==> config.mk <==
export PLATFORM = asap7
export DESIGN_NAME = as_mac_engine
export DESIGN_NICKNAME = d
export VERILOG_FILES = /design/src/rtl/as_mac_engine.sv
export SDC_FILE = /design/constraint.sdc
export NUM_CORES = 1
export LEC_CHECK = 0
export ABC_AREA = 1
export BUFFER_PORTS_ARGS = -buffer_cell BUFx2_ASAP7_75t_R
export CAP_MARGIN = 20
export CELL_PAD_IN_SITES_DETAIL_PLACEMENT = 0
export CELL_PAD_IN_SITES_GLOBAL_PLACEMENT = 1
export CORE_UTILIZATION = 43
export CORNER = BC
export CTS_CLUSTER_DIAMETER = 30
export CTS_CLUSTER_SIZE = 14
export DETAILED_ROUTE_END_ITERATION = 16
export PLACE_DENSITY = 0.8
export SKIP_CTS_REPAIR_TIMING = 1
export SYNTH_ARGS = -nofsm -noshare
export SYNTH_HDL_FRONTEND = slang
export SYNTH_SLANG_ARGS = --single-unit
==> constraint.sdc <==
# times in ps, capacitances in fF
create_clock -name clk -period 315 [get_ports clk]
set_clock_uncertainty 20 [all_clocks]
set_input_delay 15.75 -clock clk [delete_from_list [all_inputs] [get_ports clk]]
set_output_delay 15.75 -clock clk [all_outputs]
set_load 5 [all_outputs]
==> src/rtl/as_mac_engine.sv <==
// rtl/as_mac_engine.sv - multi-accumulator fixed-point MAC engine with sequential shift-add multiplier
module as_mac_engine #(
    parameter int n    = 8,
    parameter int FRAC = 7,
    parameter int NACC = 2,
    parameter int SAT  = 1,
    localparam int SEL_W = $clog2(NACC)
) (
    input  logic              clk,
    input  logic              n_reset,
    input  logic              start,
    input  logic [1:0]        op,
    input  logic [SEL_W-1:0]  acc_sel,
    input  logic [n-1:0]      a,
    input  logic [n-1:0]      b,
    output logic              busy,
    output logic              done,
    output logic [n-1:0]      result,
    output logic              z,
    output logic              ovf,
    output logic [NACC*n-1:0] acc_out
);

    typedef enum logic [1:0] {IDLE, MULT, WRITE} state_t;

    localparam logic [1:0] OP_LOAD = 2'b00;
    localparam logic [1:0] OP_MACC = 2'b01;
    localparam logic [1:0] OP_CLR  = 2'b11;
    localparam int CNT_W = ($clog2(n) + 1 > 5) ? $clog2(n) + 1 : 5;
    localparam int PW    = 2 * n;

    state_t           state_q, state_d;
    logic [CNT_W-1:0] cnt_q;
    logic [1:0]       op_q;
    logic [SEL_W-1:0] sel_q;
    logic [n-1:0]     mplier_q;
    logic [PW-1:0]    mcand_q;
    logic [PW-1:0]    prod_q;
    logic [n-1:0]     acc_q [NACC];
    logic [n-1:0]     result_q;
    logic             z_q, ovf_q, done_q;

    logic             wr_en;
    logic [SEL_W-1:0] wr_sel;
    logic [n-1:0]     wr_val;
    logic             wr_ovf;
    logic [n-1:0]     acc_cur;
    logic [PW-1:0]    p;
    logic [PW:0]      v;

    always_comb begin
        state_d = state_q;
        wr_en   = 1'b0;
        wr_sel  = sel_q;
        wr_val  = '0;
        wr_ovf  = 1'b0;
        acc_cur = '0;
        // Out-of-range selects read as zero and match no accumulator on write.
        for (int k = 0; k < NACC; k++) begin
            if (sel_q == SEL_W'(k)) acc_cur = acc_q[k];
        end
        p = prod_q >> FRAC;
        v = ((op_q == OP_MACC) ? {{(PW + 1 - n){1'b0}}, acc_cur} : '0) + {1'b0, p};
        case (state_q)
            IDLE: begin
                if (start) begin
                    if (op == OP_LOAD || op == OP_CLR) begin
                        wr_en  = 1'b1;
                        wr_sel = acc_sel;
                        wr_val = (op == OP_LOAD) ? a : '0;
                    end else begin
                        state_d = MULT;
                    end
                end
            end
            MULT: begin
                if (cnt_q == CNT_W'(n - 1)) state_d = WRITE;
            end
            WRITE: begin
                state_d = IDLE;
                wr_en   = 1'b1;
                wr_ovf  = |v[PW:n];
                wr_val  = (wr_ovf && SAT != 0) ? '1 : v[n-1:0];
            end
            default: state_d = IDLE;
        endcase
    end

    always_ff @(posedge clk) begin
        if (!n_reset) begin
            state_q  <= IDLE;
            cnt_q    <= '0;
            op_q     <= '0;
            sel_q    <= '0;
            mplier_q <= '0;
            mcand_q  <= '0;
            prod_q   <= '0;
            result_q <= '0;
            z_q      <= 1'b1;
            ovf_q    <= 1'b0;
            done_q   <= 1'b0;
            for (int k = 0; k < NACC; k++) acc_q[k] <= '0;
        end else begin
            state_q <= state_d;
            done_q  <= wr_en;
            if (state_q == IDLE && start) begin
                op_q     <= op;
                sel_q    <= acc_sel;
                mplier_q <= a;
                mcand_q  <= {{n{1'b0}}, b};
                prod_q   <= '0;
                cnt_q    <= '0;
            end else if (state_q == MULT) begin
                // Multiplier shifts right, multiplicand left: one partial product per cycle.
                if (mplier_q[0]) prod_q <= prod_q + mcand_q;
                mplier_q <= mplier_q >> 1;
                mcand_q  <= mcand_q << 1;
                cnt_q    <= cnt_q + 1'b1;
            end
            if (wr_en) begin
                result_q <= wr_val;
                z_q      <= (wr_val == '0);
                ovf_q    <= wr_ovf;
                for (int k = 0; k < NACC; k++) begin
                    if (wr_sel == SEL_W'(k)) acc_q[k] <= wr_val;
                end
            end
        end
    end

    assign busy   = (state_q != IDLE);
    assign done   = done_q;
    assign result = result_q;
    assign z      = z_q;
    assign ovf    = ovf_q;

    for (genvar k = 0; k < NACC; k++) begin : g_pack
        assign acc_out[k*n +: n] = acc_q[k];
    end

endmodule

==> asap7_excerpts/config.mk <==
# From asap7/config.mk (excerpt)
# The design's config.mk overrides what is set with ?=.
export DONT_USE_CELLS          = *x1p*_ASAP7* *xp*_ASAP7*
export DONT_USE_CELLS          += SDF* ICG*
export PLACE_DENSITY ?= 0.60
export MIN_ROUTING_LAYER       ?= M2
export MIN_CLK_ROUTING_LAYER   ?= M4
export MAX_ROUTING_LAYER       ?= M7
==> asap7_excerpts/tech.lef <==
# From asap7/lef/asap7_tech_1x_201209.lef (excerpt)
LAYER M2
  TYPE ROUTING ;
  DIRECTION HORIZONTAL ;
  WIDTH 0.018 ;
  PITCH 0.045 0.036 ;
END M2
LAYER M3
  TYPE ROUTING ;
  DIRECTION VERTICAL ;
  PITCH 0.036 ;
  WIDTH 0.018 ;
END M3
LAYER M4
  TYPE ROUTING ;
  DIRECTION HORIZONTAL ;
  PITCH 0.048 ;
  WIDTH 0.024 ;
END M4
LAYER M5
  TYPE ROUTING ;
  DIRECTION VERTICAL ;
  PITCH 0.048 ;
  WIDTH 0.024 ;
END M5
LAYER M6
  TYPE ROUTING ;
  DIRECTION HORIZONTAL ;
  PITCH 0.064 ;
  WIDTH 0.032 ;
END M6
LAYER M7
  TYPE ROUTING ;
  DIRECTION VERTICAL ;
  PITCH 0.064 ;
  WIDTH 0.032 ;
  TYPE ROUTING ;
  DIRECTION VERTICAL ;
END M7
# From asap7/lef/asap7sc7p5t_28_R_1x_220121a.lef (excerpt)
SITE asap7sc7p5t
  CLASS CORE ;
  SIZE 0.054 BY 0.270 ;
END asap7sc7p5t
==> asap7_excerpts/setRC.tcl <==
# From asap7/setRC.tcl (excerpt)
# Resistance in kohm and capacitance in fF, per um of wire. Final timing uses extracted values instead.
set_layer_rc -layer M2 -resistance 4.62311E-02 -capacitance 1.84542E-01
set_layer_rc -layer M3 -resistance 3.63251E-02 -capacitance 1.53955E-01
set_layer_rc -layer M4 -resistance 2.03083E-02 -capacitance 1.89434E-01
set_layer_rc -layer M5 -resistance 1.93005E-02 -capacitance 1.71593E-01
set_layer_rc -layer M6 -resistance 1.18619E-02 -capacitance 1.76146E-01
set_layer_rc -layer M7 -resistance 1.25311E-02 -capacitance 1.47030E-01
set_wire_rc -signal -resistance 3.23151E-02 -capacitance 1.73323E-01
set_wire_rc -clock -resistance 5.13971E-02 -capacitance 1.44549E-01
==> asap7_excerpts/cells.lib <==
/* Excerpt of the cell library that the flow read, with its values unchanged. It holds, for a
   selection of cell families, the type with the most instances after synthesis (run 1). It also
   covers part of the worst setup path after synthesis (run 1). Some of that path's arcs have their
   delay table, in full. All files have the units and conditions of the first. Everything else is
   left out. */
/* asap7/lib/NLDM/asap7sc7p5t_INVBUF_RVT_FF_nldm_220122.lib.gz */
library (asap7sc7p5t_INVBUF_RVT_FF_nldm_211120) {
  delay_model : table_lookup;
  capacitive_load_unit (1,ff);
  leakage_power_unit : "1pW";
  time_unit : "1ps";
  voltage_unit : "1V";
  input_threshold_pct_fall : 50;
  input_threshold_pct_rise : 50;
  nom_temperature : 0;
  nom_voltage : 0.77;
  output_threshold_pct_fall : 50;
  output_threshold_pct_rise : 50;
  slew_lower_threshold_pct_fall : 10;
  slew_lower_threshold_pct_rise : 10;
  slew_upper_threshold_pct_fall : 90;
  slew_upper_threshold_pct_rise : 90;
  operating_conditions (PVT_0P77V_0C) {
    process : 1;
    temperature : 0;
    voltage : 0.77;
  }
  lu_table_template (delay_template_7x7_x1) {
    variable_1 : input_net_transition;
    variable_2 : total_output_net_capacitance;
  }
  cell (INVx1_ASAP7_75t_R) {
    area : 0.04374;
    leakage_power () {
      value : 32.6162;
    }
    pin (Y) {
      direction : output;
      function : "!A";
      max_capacitance : 46.08;
      timing () {
        related_pin : "A";
        timing_sense : negative_unate;
        timing_type : combinational;
        cell_rise (delay_template_7x7_x1) {
          index_1 ("5, 10, 20, 40, 80, 160, 320");
          index_2 ("0.72, 1.44, 2.88, 5.76, 11.52, 23.04, 46.08");
          values ( \
            "5.14806, 7.10554, 10.9386, 18.4988, 33.611, 63.8098, 124.057", \
            "6.61307, 8.77241, 12.5882, 20.1878, 35.2695, 65.3812, 125.717", \
            "8.68634, 11.5546, 16.0743, 23.6779, 38.7117, 68.7532, 129.057", \
            "11.5826, 15.3862, 21.4407, 30.6086, 45.8807, 76.0423, 136.01", \
            "15.5679, 20.7902, 28.861, 41.2033, 59.6935, 89.9615, 149.886", \
            "21.3729, 28.3053, 39.0587, 55.8996, 80.5968, 117.616, 178.899", \
            "30.1036, 39.2435, 53.6985, 75.924, 109.691, 159.007, 233.942" \
          );
        }
      }
    }
    pin (A) {
      direction : input;
      capacitance : 0.683716;
    }
  }
}
/* asap7/lib/NLDM/asap7sc7p5t_OA_RVT_FF_nldm_211120.lib.gz */
library (asap7sc7p5t_OA_RVT_FF_nldm_211120) {
  lu_table_template (delay_template_7x7_x1) {
    variable_1 : input_net_transition;
    variable_2 : total_output_net_capacitance;
  }
  cell (OAI21x1_ASAP7_75t_R) {
    area : 0.11664;
    pin (Y) {
      direction : output;
      function : "(!A1 * !A2) + (!B)";
      max_capacitance : 46.08;
      timing () {
        related_pin : "A2";
        timing_sense : negative_unate;
        timing_type : combinational;
        cell_fall (delay_template_7x7_x1) {
          index_1 ("5, 10, 20, 40, 80, 160, 320");
          index_2 ("0.72, 1.44, 2.88, 5.76, 11.52, 23.04, 46.08");
          values ( \
            "6.1407, 7.62529, 10.5357, 16.291, 27.7669, 50.6991, 96.5487", \
            "7.03989, 8.62288, 11.5487, 17.3292, 28.7951, 51.7664, 97.5718", \
            "8.36556, 10.1542, 13.3661, 19.3591, 30.8321, 53.7934, 99.5353", \
            "10.1684, 12.3779, 16.1787, 22.8269, 34.9538, 57.8568, 103.512", \
            "12.2802, 15.118, 19.957, 28.0669, 41.8763, 65.9036, 111.606", \
            "14.4928, 18.3007, 24.6923, 35.2034, 52.0272, 79.6169, 127.832", \
            "16.2646, 21.3055, 29.7408, 43.5864, 65.4117, 99.0525, 155.253" \
          );
        }
      }
    }
    pin (A1) {
      direction : input;
      capacitance : 1.23921;
    }
    pin (A2) {
      direction : input;
      capacitance : 1.07892;
    }
    pin (B) {
      direction : input;
      capacitance : 1.37889;
    }
  }
}
/* asap7/lib/NLDM/asap7sc7p5t_SIMPLE_RVT_FF_nldm_211120.lib.gz */
library (asap7sc7p5t_SIMPLE_RVT_FF_nldm_250407) {
  lu_table_template (delay_template_7x7) {
    variable_1 : input_net_transition;
    variable_2 : total_output_net_capacitance;
  }
  cell (NOR2x1_ASAP7_75t_R) {
    area : 0.08748;
    cell_leakage_power : 45.8729;
    leakage_power () {
      value : 45.8729;
    }
    pin (Y) {
      direction : output;
      function : "(!A * !B)";
      max_capacitance : 46.08;
    }
    pin (A) {
      direction : input;
      capacitance : 1.08944;
    }
    pin (B) {
      direction : input;
      capacitance : 1.10419;
    }
  }
  cell (NOR2x2_ASAP7_75t_R) {
    area : 0.1458;
    pin (Y) {
      direction : output;
      function : "(!A * !B)";
      max_capacitance : 92.16;
      timing () {
        related_pin : "B";
        timing_sense : negative_unate;
        timing_type : combinational;
        cell_fall (delay_template_7x7) {
          index_1 ("5, 10, 20, 40, 80, 160, 320");
          index_2 ("1.44, 2.88, 5.76, 11.52, 23.04, 46.08, 92.16");
          values ( \
            "5.86813, 7.70801, 11.1926, 17.9782, 31.4243, 58.2218, 111.784", \
            "7.20706, 9.18673, 12.7118, 19.545, 33.0224, 59.8424, 113.377", \
            "8.93499, 11.553, 15.7468, 22.679, 36.2024, 63.0602, 116.682", \
            "11.2469, 14.6501, 20.1329, 28.7236, 42.6161, 69.531, 123.135", \
            "14.3224, 18.793, 26.023, 37.358, 54.6758, 82.4575, 136.105", \
            "18.4472, 24.3319, 33.7411, 48.7668, 71.5415, 106.529, 162.142", \
            "23.7494, 31.6237, 44.0818, 63.6772, 93.9787, 140.067, 210.148" \
          );
        }
      }
    }
    pin (A) {
      direction : input;
      capacitance : 2.10831;
    }
    pin (B) {
      direction : input;
      capacitance : 2.22658;
    }
  }
}
/* asap7/lib/NLDM/asap7sc7p5t_SEQ_RVT_FF_nldm_220123.lib */
library (asap7sc7p5t_SEQ_RVT_FF_nldm_220123) {
  cell (DFFHQNx1_ASAP7_75t_R) {
    area : 0.2916;
    leakage_power () {
      value : 150.698;
    }
    pin (QN) {
      direction : output;
      function : "IQN";
      max_capacitance : 46.08;
    }
    pin (CLK) {
      direction : input;
      capacitance : 0.52201;
    }
    pin (D) {
      direction : input;
      capacitance : 0.62135;
    }
    ff (IQN,IQNN) {
      clocked_on : "CLK";
      next_state : "!D";
    }
  }
}
=== Cells and area after synthesis (run 1), for the excerpt's cell types ===
{| class="wikitable"
|+ Cells by type
! cell !! number !! area (um^2)
|-
| INVx1 || 114 || 4.986
|-
| DFFHQNx1 || 77 || 22.453
|-
| NOR2x1 || 75 || 6.561
|-
| OAI21x1 || 55 || 6.415
|-
| NOR2x2 || 6 || 0.875
|-
| other types (28) || 309 || 32.426
|-
| total || 636 || 73.716
|}

=== Cell delays on the worst setup path before layout (run 1) ===
OpenSTA, ideal clock, no wires.

* Path type: register to register
* Clock arrival at the launching flip-flop: 0.0 ps

{| class="wikitable"
|+ Arc by arc
! cell !! timing arc !! edges !! input slew (ps) !! load capacitance (fF) !! arc delay (ps) !! arrival at the output (ps)
|-
| DFFHQNx1 || CLK->QN || rise->rise || 0.0 || 5.64 || 49.7 || 49.7
|-
| INVx3 || A->Y || rise->fall || 41.3 || 10.26 || 20.4 || 70.1
|-
| NOR2x1 || B->Y || fall->rise || 25.8 || 1.08 || 11.3 || 81.4
|-
| OAI21x1 || A2->Y || rise->fall || 14.6 || 2.18 || 10.9 || 92.3
|-
| NOR2x1 || B->Y || fall->rise || 19.9 || 3.81 || 18.7 || 111.1
|-
| FAx1 || CI->CON || rise->fall || 27.2 || 1.77 || 21.8 || 132.8
|-
| INVx1 || A->Y || fall->rise || 29.8 || 2.13 || 16.0 || 148.8
|-
| NAND2x1 || A->Y || rise->fall || 19.9 || 2.17 || 11.3 || 160.0
|-
| AOI21x1 || A2->Y || fall->rise || 16.0 || 2.14 || 13.8 || 173.8
|-
| AOI21x1 || A1->Y || rise->fall || 18.9 || 1.09 || 10.4 || 184.3
|-
| AOI21x1 || A2->Y || fall->rise || 12.6 || 11.44 || 36.8 || 221.0
|-
| NOR2x2 || B->Y || rise->fall || 73.9 || 2.60 || 17.3 || 238.4
|-
| INVx2 || A->Y || fall->rise || 21.1 || 1.08 || 7.6 || 246.0
|-
| OAI21x1 || A2->Y || rise->fall || 8.9 || 3.54 || 12.6 || 258.6
|-
| OAI21x1 || A2->Y || fall->rise || 27.0 || 0.62 || 11.2 || 269.9
|}

* Data arrival time: 269.9 ps
* Required time: 280.5 ps
* Slack: 10.6 ps

==> qor.log, run 1 <==
[grt] vias in the first global route 4886
[grt] maximum number of pins on one net before global-route repair 22
[placed_design] number of buffer cells added on primary ports 49
[die] core outline area 169 um^2
[die] I/O pin total 50
[placed_design] Placer Congestion 0.535
[die] floorplan die area 228 um^2
[cts] clock buffer depth 2
[placed_design] Placed Instance Area 79.1 um^2
[routing] total number of vias 5326
[layout] area used by sequential logic in the layout 22.5 um^2
[min_path] min-delay src b[3]
[layout] post-synthesis to final-layout area growth 16.1%
[logic_synthesis] Yosys warnings 1
[routing] ratio of routed vias to standard cells 6.33
[logic_synthesis] top cells by area, synth DFFHQNx1 30%, NOR2x1 8.9%, OAI21x1 8.7%
[routing] antenna viol nets, final 0
[min_path] Cells on Worst Hold Path 5
[routing] final routed wirelength across all metal layers 1450 um
[setup_path] number of cells on the worst reg-to-reg path 14
[placed_design] DP Wirelength 1100 um
[logic_synthesis] Unique masters post-synth 33
[logic_synthesis] cells after synthesis 636
[sta] setup repair after global routing missed its margin no
[cts] clock input transition at the sequential cells of the worst setup and hold paths 20 ps
[logic_synthesis] Synth async-reset ratio 0%
[cts] master cell of the clock root buffer BUFx4
[layout] Core Util, Final 50.8%
[min_path] Worst Hold Endpoint mcand_q[3]$_SDFFE_PN0P_
[power] Pwr per Cell Area 9940 mW/mm^2
[flow_run] MaxCap Viol Count 0
[layout] layout cell share with drive strength beyond 1 31.9%
[cts] TritonCTS clock tree built
[logic_synthesis] Post-Syn Area per Cell 0.116 um^2
[sta] achievable frequency 3340 MHz
[sta] accumulated negative setup slack 0 ps
[logic_synthesis] area share of fa/ha/maj cells after synthesis 0.910%
[min_path] class of the tightest hold or removal check primary input to register
[logic_synthesis] main combinational cell family by area after synthesis compound AO/OA/AOI/OAI gates
[logic_synthesis] XOR/XNOR share of the synthesized area 7.00%
[logic_synthesis] Synth Cell Area 73.7 um^2
[sta] Worst Tran Pin Value 116 ps
[die] chip height 15.1 um
[cts] Max H-tree Level 3
[layout] count of inserted antenna diode cells 0
[setup_path] list of cells traversed by the critical path INVx3, NOR2x1, OAI21x1, NOR2x1, FAx1, INVx1, NAND2x1, AOI21x1, AOI21x1, AOI21x1, BUFx6f, OAI21x1, NOR2x1, AO21x1
[logic_synthesis] portion of synthesized cell area occupied by the leading cell type 30.5%
[logic_synthesis] Seq/Total Area, Yosys 30.5%
[logic_synthesis] list of most frequent post-synthesis cells 114 x INVx1, 77 x DFFHQNx1, 75 x NOR2x1
[sta] hold violation count in the final report 0
[grt] GRT Total Usage 7.76%
[setup_path] WP data arrival 326 ps
[logic_synthesis] area leader, netlist DFFHQNx1
[layout] layout filler cell count 888
[logic_synthesis] top flip-flop cell by instance count after synthesis DFFHQNx1
[cts] insertion delay to the later sink of the worst-skew pair 49 ps
[die] floorplan row count 48
[grt] global-route wire length before repair 2290 um
[power] cell leakage power 55.4 nW
[power] Tot Pwr 0.851 mW
[setup_path] kind of end point of the critical path register
[setup_path] critical path startpoint sel_q$_SDFFE_PN0P_
[sta] max_slew headroom 63.9%
[layout] fin area 85.6 um^2
[routing] final routed wire length divided by cell count 1.72 um
[logic_synthesis] area fraction in and, or, nand and nor cells after synthesis 24.8%
[setup_path] required time of the critical path 342 ps
[sta] shortest period the worst path allows 299 ps
[setup_path] buffers and inverters on the worst path 3
[routing] number of DRC violations after detailed routing 0
[logic_synthesis] flip-flop and latch count after synthesis 77
[setup_path] capturing point of the worst reg2reg path acc_q[0][2]$_DFFE_PP_
[grt] grt ovf 0
[setup_path] crit-path max cell delay 56 ps
[logic_synthesis] share of the synthesized area in compound gates (AO/OA/AOI/OAI) 27.4%
[setup_path] start of the worst register-to-register path sel_q$_SDFFE_PN0P_
[logic_synthesis] most used standard cell by instance count after synthesis INVx1
[layout] Total Nets Final 765
[layout] area taken by multi-input logic gates 44.3 um^2
[cts] TritonCTS Buffers 9
[setup_path] crit path max fanout 8
[die] initial cell density of the core 43.7%
[sta] Pins Over Slew Limit 0
[setup_path] Startpoint Class register
[power] Worst VDD drop 4.42 mV
[logic_synthesis] Synthesized Nets 660
[setup_path] cell type group with the largest total delay on the critical path compound AO/OA/AOI/OAI gates
[sta] Setup violations, final 0
[die] width of the die 15.1 um
[status] result of the run finished clean
[setup_path] critical path's slowest cell DFFHQNx1
[setup_path] class of the most critical setup path register to register
[setup_path] flop-to-flop setup slack 16 ps
[routing] count of routing violations after the opening detailed-route iteration 67
[sta] ratio of final minimum period to clock period 94.9%
[cts] total number of clock tree sinks 77
[routing] drt pass-1 iters 3
-- worst min-delay path, cell delays in order --
cell and delay (ps):
BUFx2 10, BUFx2 12, AO32x1 18, AO21x1 12
AND2x2 14
-- registers in the layout, indices dropped and copies added, names as in the netlist --
| register | flops |
|---|---|
| mcand_q | 16 |
| sel_q | 1 |
| z | 1 |
| prod_q | 16 |
| state_q | 2 |
| mplier_q | 8 |
| cnt_q | 5 |
| done | 1 |
| ovf | 1 |
| op_q | 2 |
| acc_q | 16 |
| result | 8 |
-- metal layers --
metal  vias to the layer above  wire length [um]  global-route usage, %
M7                           -                 0                      0
M6                           0                 0                      0
M5                           0                32                   1.94
M4                          51                81                   2.12
M3                         185               715                   15.1
M2                        2879               620                   18.5
M1                        2211                 -                      -
-- report_power, final --
part           switching [mW]  total [mW]  leakage [nW]  internal [mW]
combinational          0.0858       0.147          40.9         0.0610
sequential            0.00992       0.392          12.6          0.382
clock                   0.143       0.313          1.91          0.170
-- stage by stage --
step	setup slack, ps	std cells	hold WS (ps)
finish	16.0	842	0.00207
floorplan	10.6	636	-1.95
global placement	8.97	769	9.66
CTS	1.62	785	-44.1
detailed placement	2.11	769	10.0
global route	3.09	842	-0.128
-- cell families (layout without fill, tap and decap cells) --
kind of cell    count (synthesis)  in the layout
compound gates                185            185
xor+xnor                       32             32
fa+ha+maj                       4              4
buf+inv                       138            248
flops                          77             77
simple gates                  200            200
-- cell type report --
class	count	share of cell area, %
multi-input combinational	421	51.8
sequential	77	26.2
timing repair buffer	115	10.1
inverter	117	6.06
tap	96	3.27
clock buffer	13	2.32
clock inverter	3	0.290
-- layout by cell type, fill, tap and decap left out, types with 3 or more instances in the layout --
| master | Yosys | final |
|---|---|---|
| OA21x2 | 26 | 26 |
| AO21x1 | 41 | 41 |
| NAND2x1 | 65 | 65 |
| NOR2x2 | 6 | 6 |
| AND3x1 | 11 | 11 |
| BUFx4 | 0 | 9 |
| BUFx3 | 3 | 12 |
| AOI21x1 | 42 | 42 |
| AO32x1 | 10 | 10 |
| OR2x2 | 4 | 4 |
| DFFHQNx1 | 77 | 77 |
| AND2x2 | 32 | 32 |
| NOR2x1 | 75 | 75 |
| NAND3x1 | 3 | 3 |
| XOR2x2 | 19 | 19 |
| XNOR2x2 | 11 | 11 |
| INVx3 | 2 | 4 |
| INVx1 | 114 | 114 |
| OAI21x1 | 55 | 55 |
| AO22x1 | 4 | 4 |
| BUFx2 | 17 | 103 |
-- worst max-delay path by stage --
stage	to	slack, ps	cells after the start
6_report	acc_q[0][2]$_DFFE_PP_	16	14
3_3_place_gp	acc_q[0][12]$_DFFE_PP_	9	13
4_1_cts	acc_q[0][15]$_DFFE_PP_	2	14
5_1_grt	acc_q[0][2]$_DFFE_PP_	3	14
2_1_floorplan	acc_q[0][7]$_DFFE_PP_	11	14
3_5_place_dp	acc_q[0][12]$_DFFE_PP_	2	13
Note: power is estimated with default switching activity, not from simulation.
==> run 2, diff against run 1 <==
Settings changed: CELL_PAD_IN_SITES_DETAIL_PLACEMENT 0 to 1.
==> qor.log, run 2 (synthesis gave the netlist of run 1 again) <==
[setup_path] cell type group with the largest total delay on the critical path compound AO/OA/AOI/OAI gates
[sta] max_slew headroom 64.7%
[power] clock share of power 31.0%
[routing] number of DRC violations after detailed routing 0
[setup_path] class of the most critical setup path register to register
[setup_path] number of cells on the worst reg-to-reg path 14
[die] floorplan die area 228 um^2
[layout] Total Nets Final 768
[cts] master cell of the clock root buffer BUFx4
[layout] fin area 85.2 um^2
[die] core outline area 169 um^2
[power] Tot Pwr 0.785 mW
[setup_path] Startpoint Class register
[grt] maximum number of pins on one net before global-route repair 22
[power] fraction of power consumed by sequential logic 49.9%
[power] cell leakage power 54.8 nW
[sta] accumulated negative setup slack 0 ps
[min_path] Cells on Worst Hold Path 5
[sta] hold_ws 1.90 ps
[power] Pwr per Cell Area 9210 mW/mm^2
[routing] count of routing violations after the opening detailed-route iteration 87
[setup_path] kind of end point of the critical path register
[setup_path] crit-path max cell delay 56 ps
[grt] vias in the first global route 5162
[placed_design] DP Wirelength 1200 um
[die] width of the die 15.1 um
[flow_run] MaxCap Viol Count 0
[sta] Pins Over Slew Limit 0
[die] floorplan row count 48
[power] net switching fraction of the power 32.0%
[grt] global-route wire length before repair 2440 um
[layout] commonest non-fill, non-tap cells in the layout 114 x INVx1, 106 x BUFx2, 77 x DFFHQNx1, 75 x NOR2x1, 65 x NAND2x1
[grt] grt ovf 0
[cts] TritonCTS clock tree built
[power] Worst VDD drop 2.76 mV
[power] net switching power 0.251 mW
[placed_design] number of buffer cells added on primary ports 49
[routing] drt pass-1 iters 3
[die] chip height 15.1 um
[grt] GRT Total Usage 8.33%
[cts] clock buffer depth 2
[cts] total number of clock tree sinks 77
[placed_design] Placer Congestion 0.535
[cts] clock input transition at the sequential cells of the worst setup and hold paths 20 ps
[cts] insertion delay to the later sink of the worst-skew pair 50 ps
[routing] final routed wirelength across all metal layers 1630 um
[setup_path] critical path's slowest cell DFFHQNx1
[layout] post-synthesis to final-layout area growth 15.6%
[setup_path] buffers and inverters on the worst path 3
[sta] Worst Tran Pin Value 113 ps
[setup_path] WP data arrival 330 ps
[sta] Setup violations, final 0
[routing] total number of vias 5509
[setup_path] list of cells traversed by the critical path INVx3, NOR2x1, OAI21x1, NOR2x1, FAx1, INVx1, NAND2x1, AOI21x1, AOI21x1, AOI21x1, BUFx6f, OAI21x1, NOR2x1, AO21x1
[layout] count of inserted antenna diode cells 0
[layout] leading registers by flop count acc_q (16), mcand_q (16), prod_q (16)
[cts] TritonCTS Buffers 9
[routing] ratio of routed vias to standard cells 6.52
[cts] Max H-tree Level 3
[sta] setup repair after global routing missed its margin no
[status] result of the run finished clean
[layout] layout cell share with drive strength beyond 1 32.2%
[sta] achievable frequency 3320 MHz
[die] initial cell density of the core 43.7%
[routing] final routed wire length divided by cell count 1.92 um
[setup_path] crit path max fanout 9
[sta] hold violation count in the final report 0
[routing] antenna viol nets, final 0
[setup_path] Critical Path Stages 14
[min_path] class of the tightest hold or removal check primary input to register
[sta] ratio of final minimum period to clock period 95.6%
[sta] shortest period the worst path allows 301 ps
[die] I/O pin total 50
[layout] leading cell type in the layout, fill and taps excluded INVx1
[layout] Core Util, Final 50.5%
[setup_path] required time of the critical path 344 ps
[placed_design] Placed Instance Area 79.1 um^2
[power] Comb pwr share 19.0%
[power] design internal power 0.534 mW
[run 2: changes by cell type in the layout (fill, tap and decap cells not counted), sizes merged]
cell and change:
INV +3
[run 2: per-layer routing]
layer | global-route usage (%) | wire length (um) | vias to the layer above
M5 | 2.14 | 44 | 0
M4 | 2.07 | 94 | 51
M2 | 18.8 | 649 | 3046
M1 | - | - | 2216
M6 | 0 | 0 | 0
M7 | 0 | 0 | -
M3 | 17.2 | 837 | 196
[run 2: area by class of cell]
| class | instances | area (um^2) |
|---|---|---|
| clock inverter | 6 | 0.569 |
| timing repair buffer | 118 | 8.84 |
| fill | 1248 | 83.5 |
| sequential | 77 | 22.5 |
| inverter | 117 | 5.19 |
| tap | 96 | 2.80 |
| multi-input combinational | 421 | 44.3 |
| clock buffer | 10 | 1.04 |
[run 2: final timing paths]
path,startpoint,to,slack (ps)
worst max-delay path,sel_q$_SDFFE_PN0P_,acc_q[0][12]$_DFFE_PP_,14
worst max register to register,sel_q$_SDFFE_PN0P_,acc_q[0][12]$_DFFE_PP_,14
worst min-delay path,b[7],mcand_q[7]$_SDFFE_PN0P_,2
worst min register to register,result[7]$_SDFFE_PN0P_,result[7]$_SDFFE_PN0P_,15
[run 2: worst reg2reg max path, stage delays in order (launching register included)]
cell      delay (ps)
DFFHQNx1          56
INVx3             15
NOR2x1            11
OAI21x1           14
NOR2x1            19
FAx1              27
INVx1             17
NAND2x1           17
AOI21x1           13
AOI21x1           11
AOI21x1           11
BUFx6f            20
OAI21x1           21
NOR2x1            10
AO21x1            19
[run 2: per-stage QoR]
stage	worst slack [ps]	std cells
6_report	13.7	845
5_1_grt	1.39	845
4_1_cts	0.0550	785
3_5_place_dp	-0.0128	769
3_3_place_gp	8.97	769
2_1_floorplan	10.6	636
[run 2: power groups by stage]
| stage | clock, mW | sequential (mW) | combinational [mW] |
|---|---|---|---|
| 2_1_floorplan | 0 | 0.405 | 0.113 |
| 3_5_place_dp | 0 | 0.407 | 0.132 |
| 3_3_place_gp | 0 | 0.406 | 0.130 |
| 4_1_cts | 0.245 | 0.392 | 0.132 |
| 6_report | 0.243 | 0.392 | 0.150 |
| 5_1_grt | 0.256 | 0.393 | 0.156 |
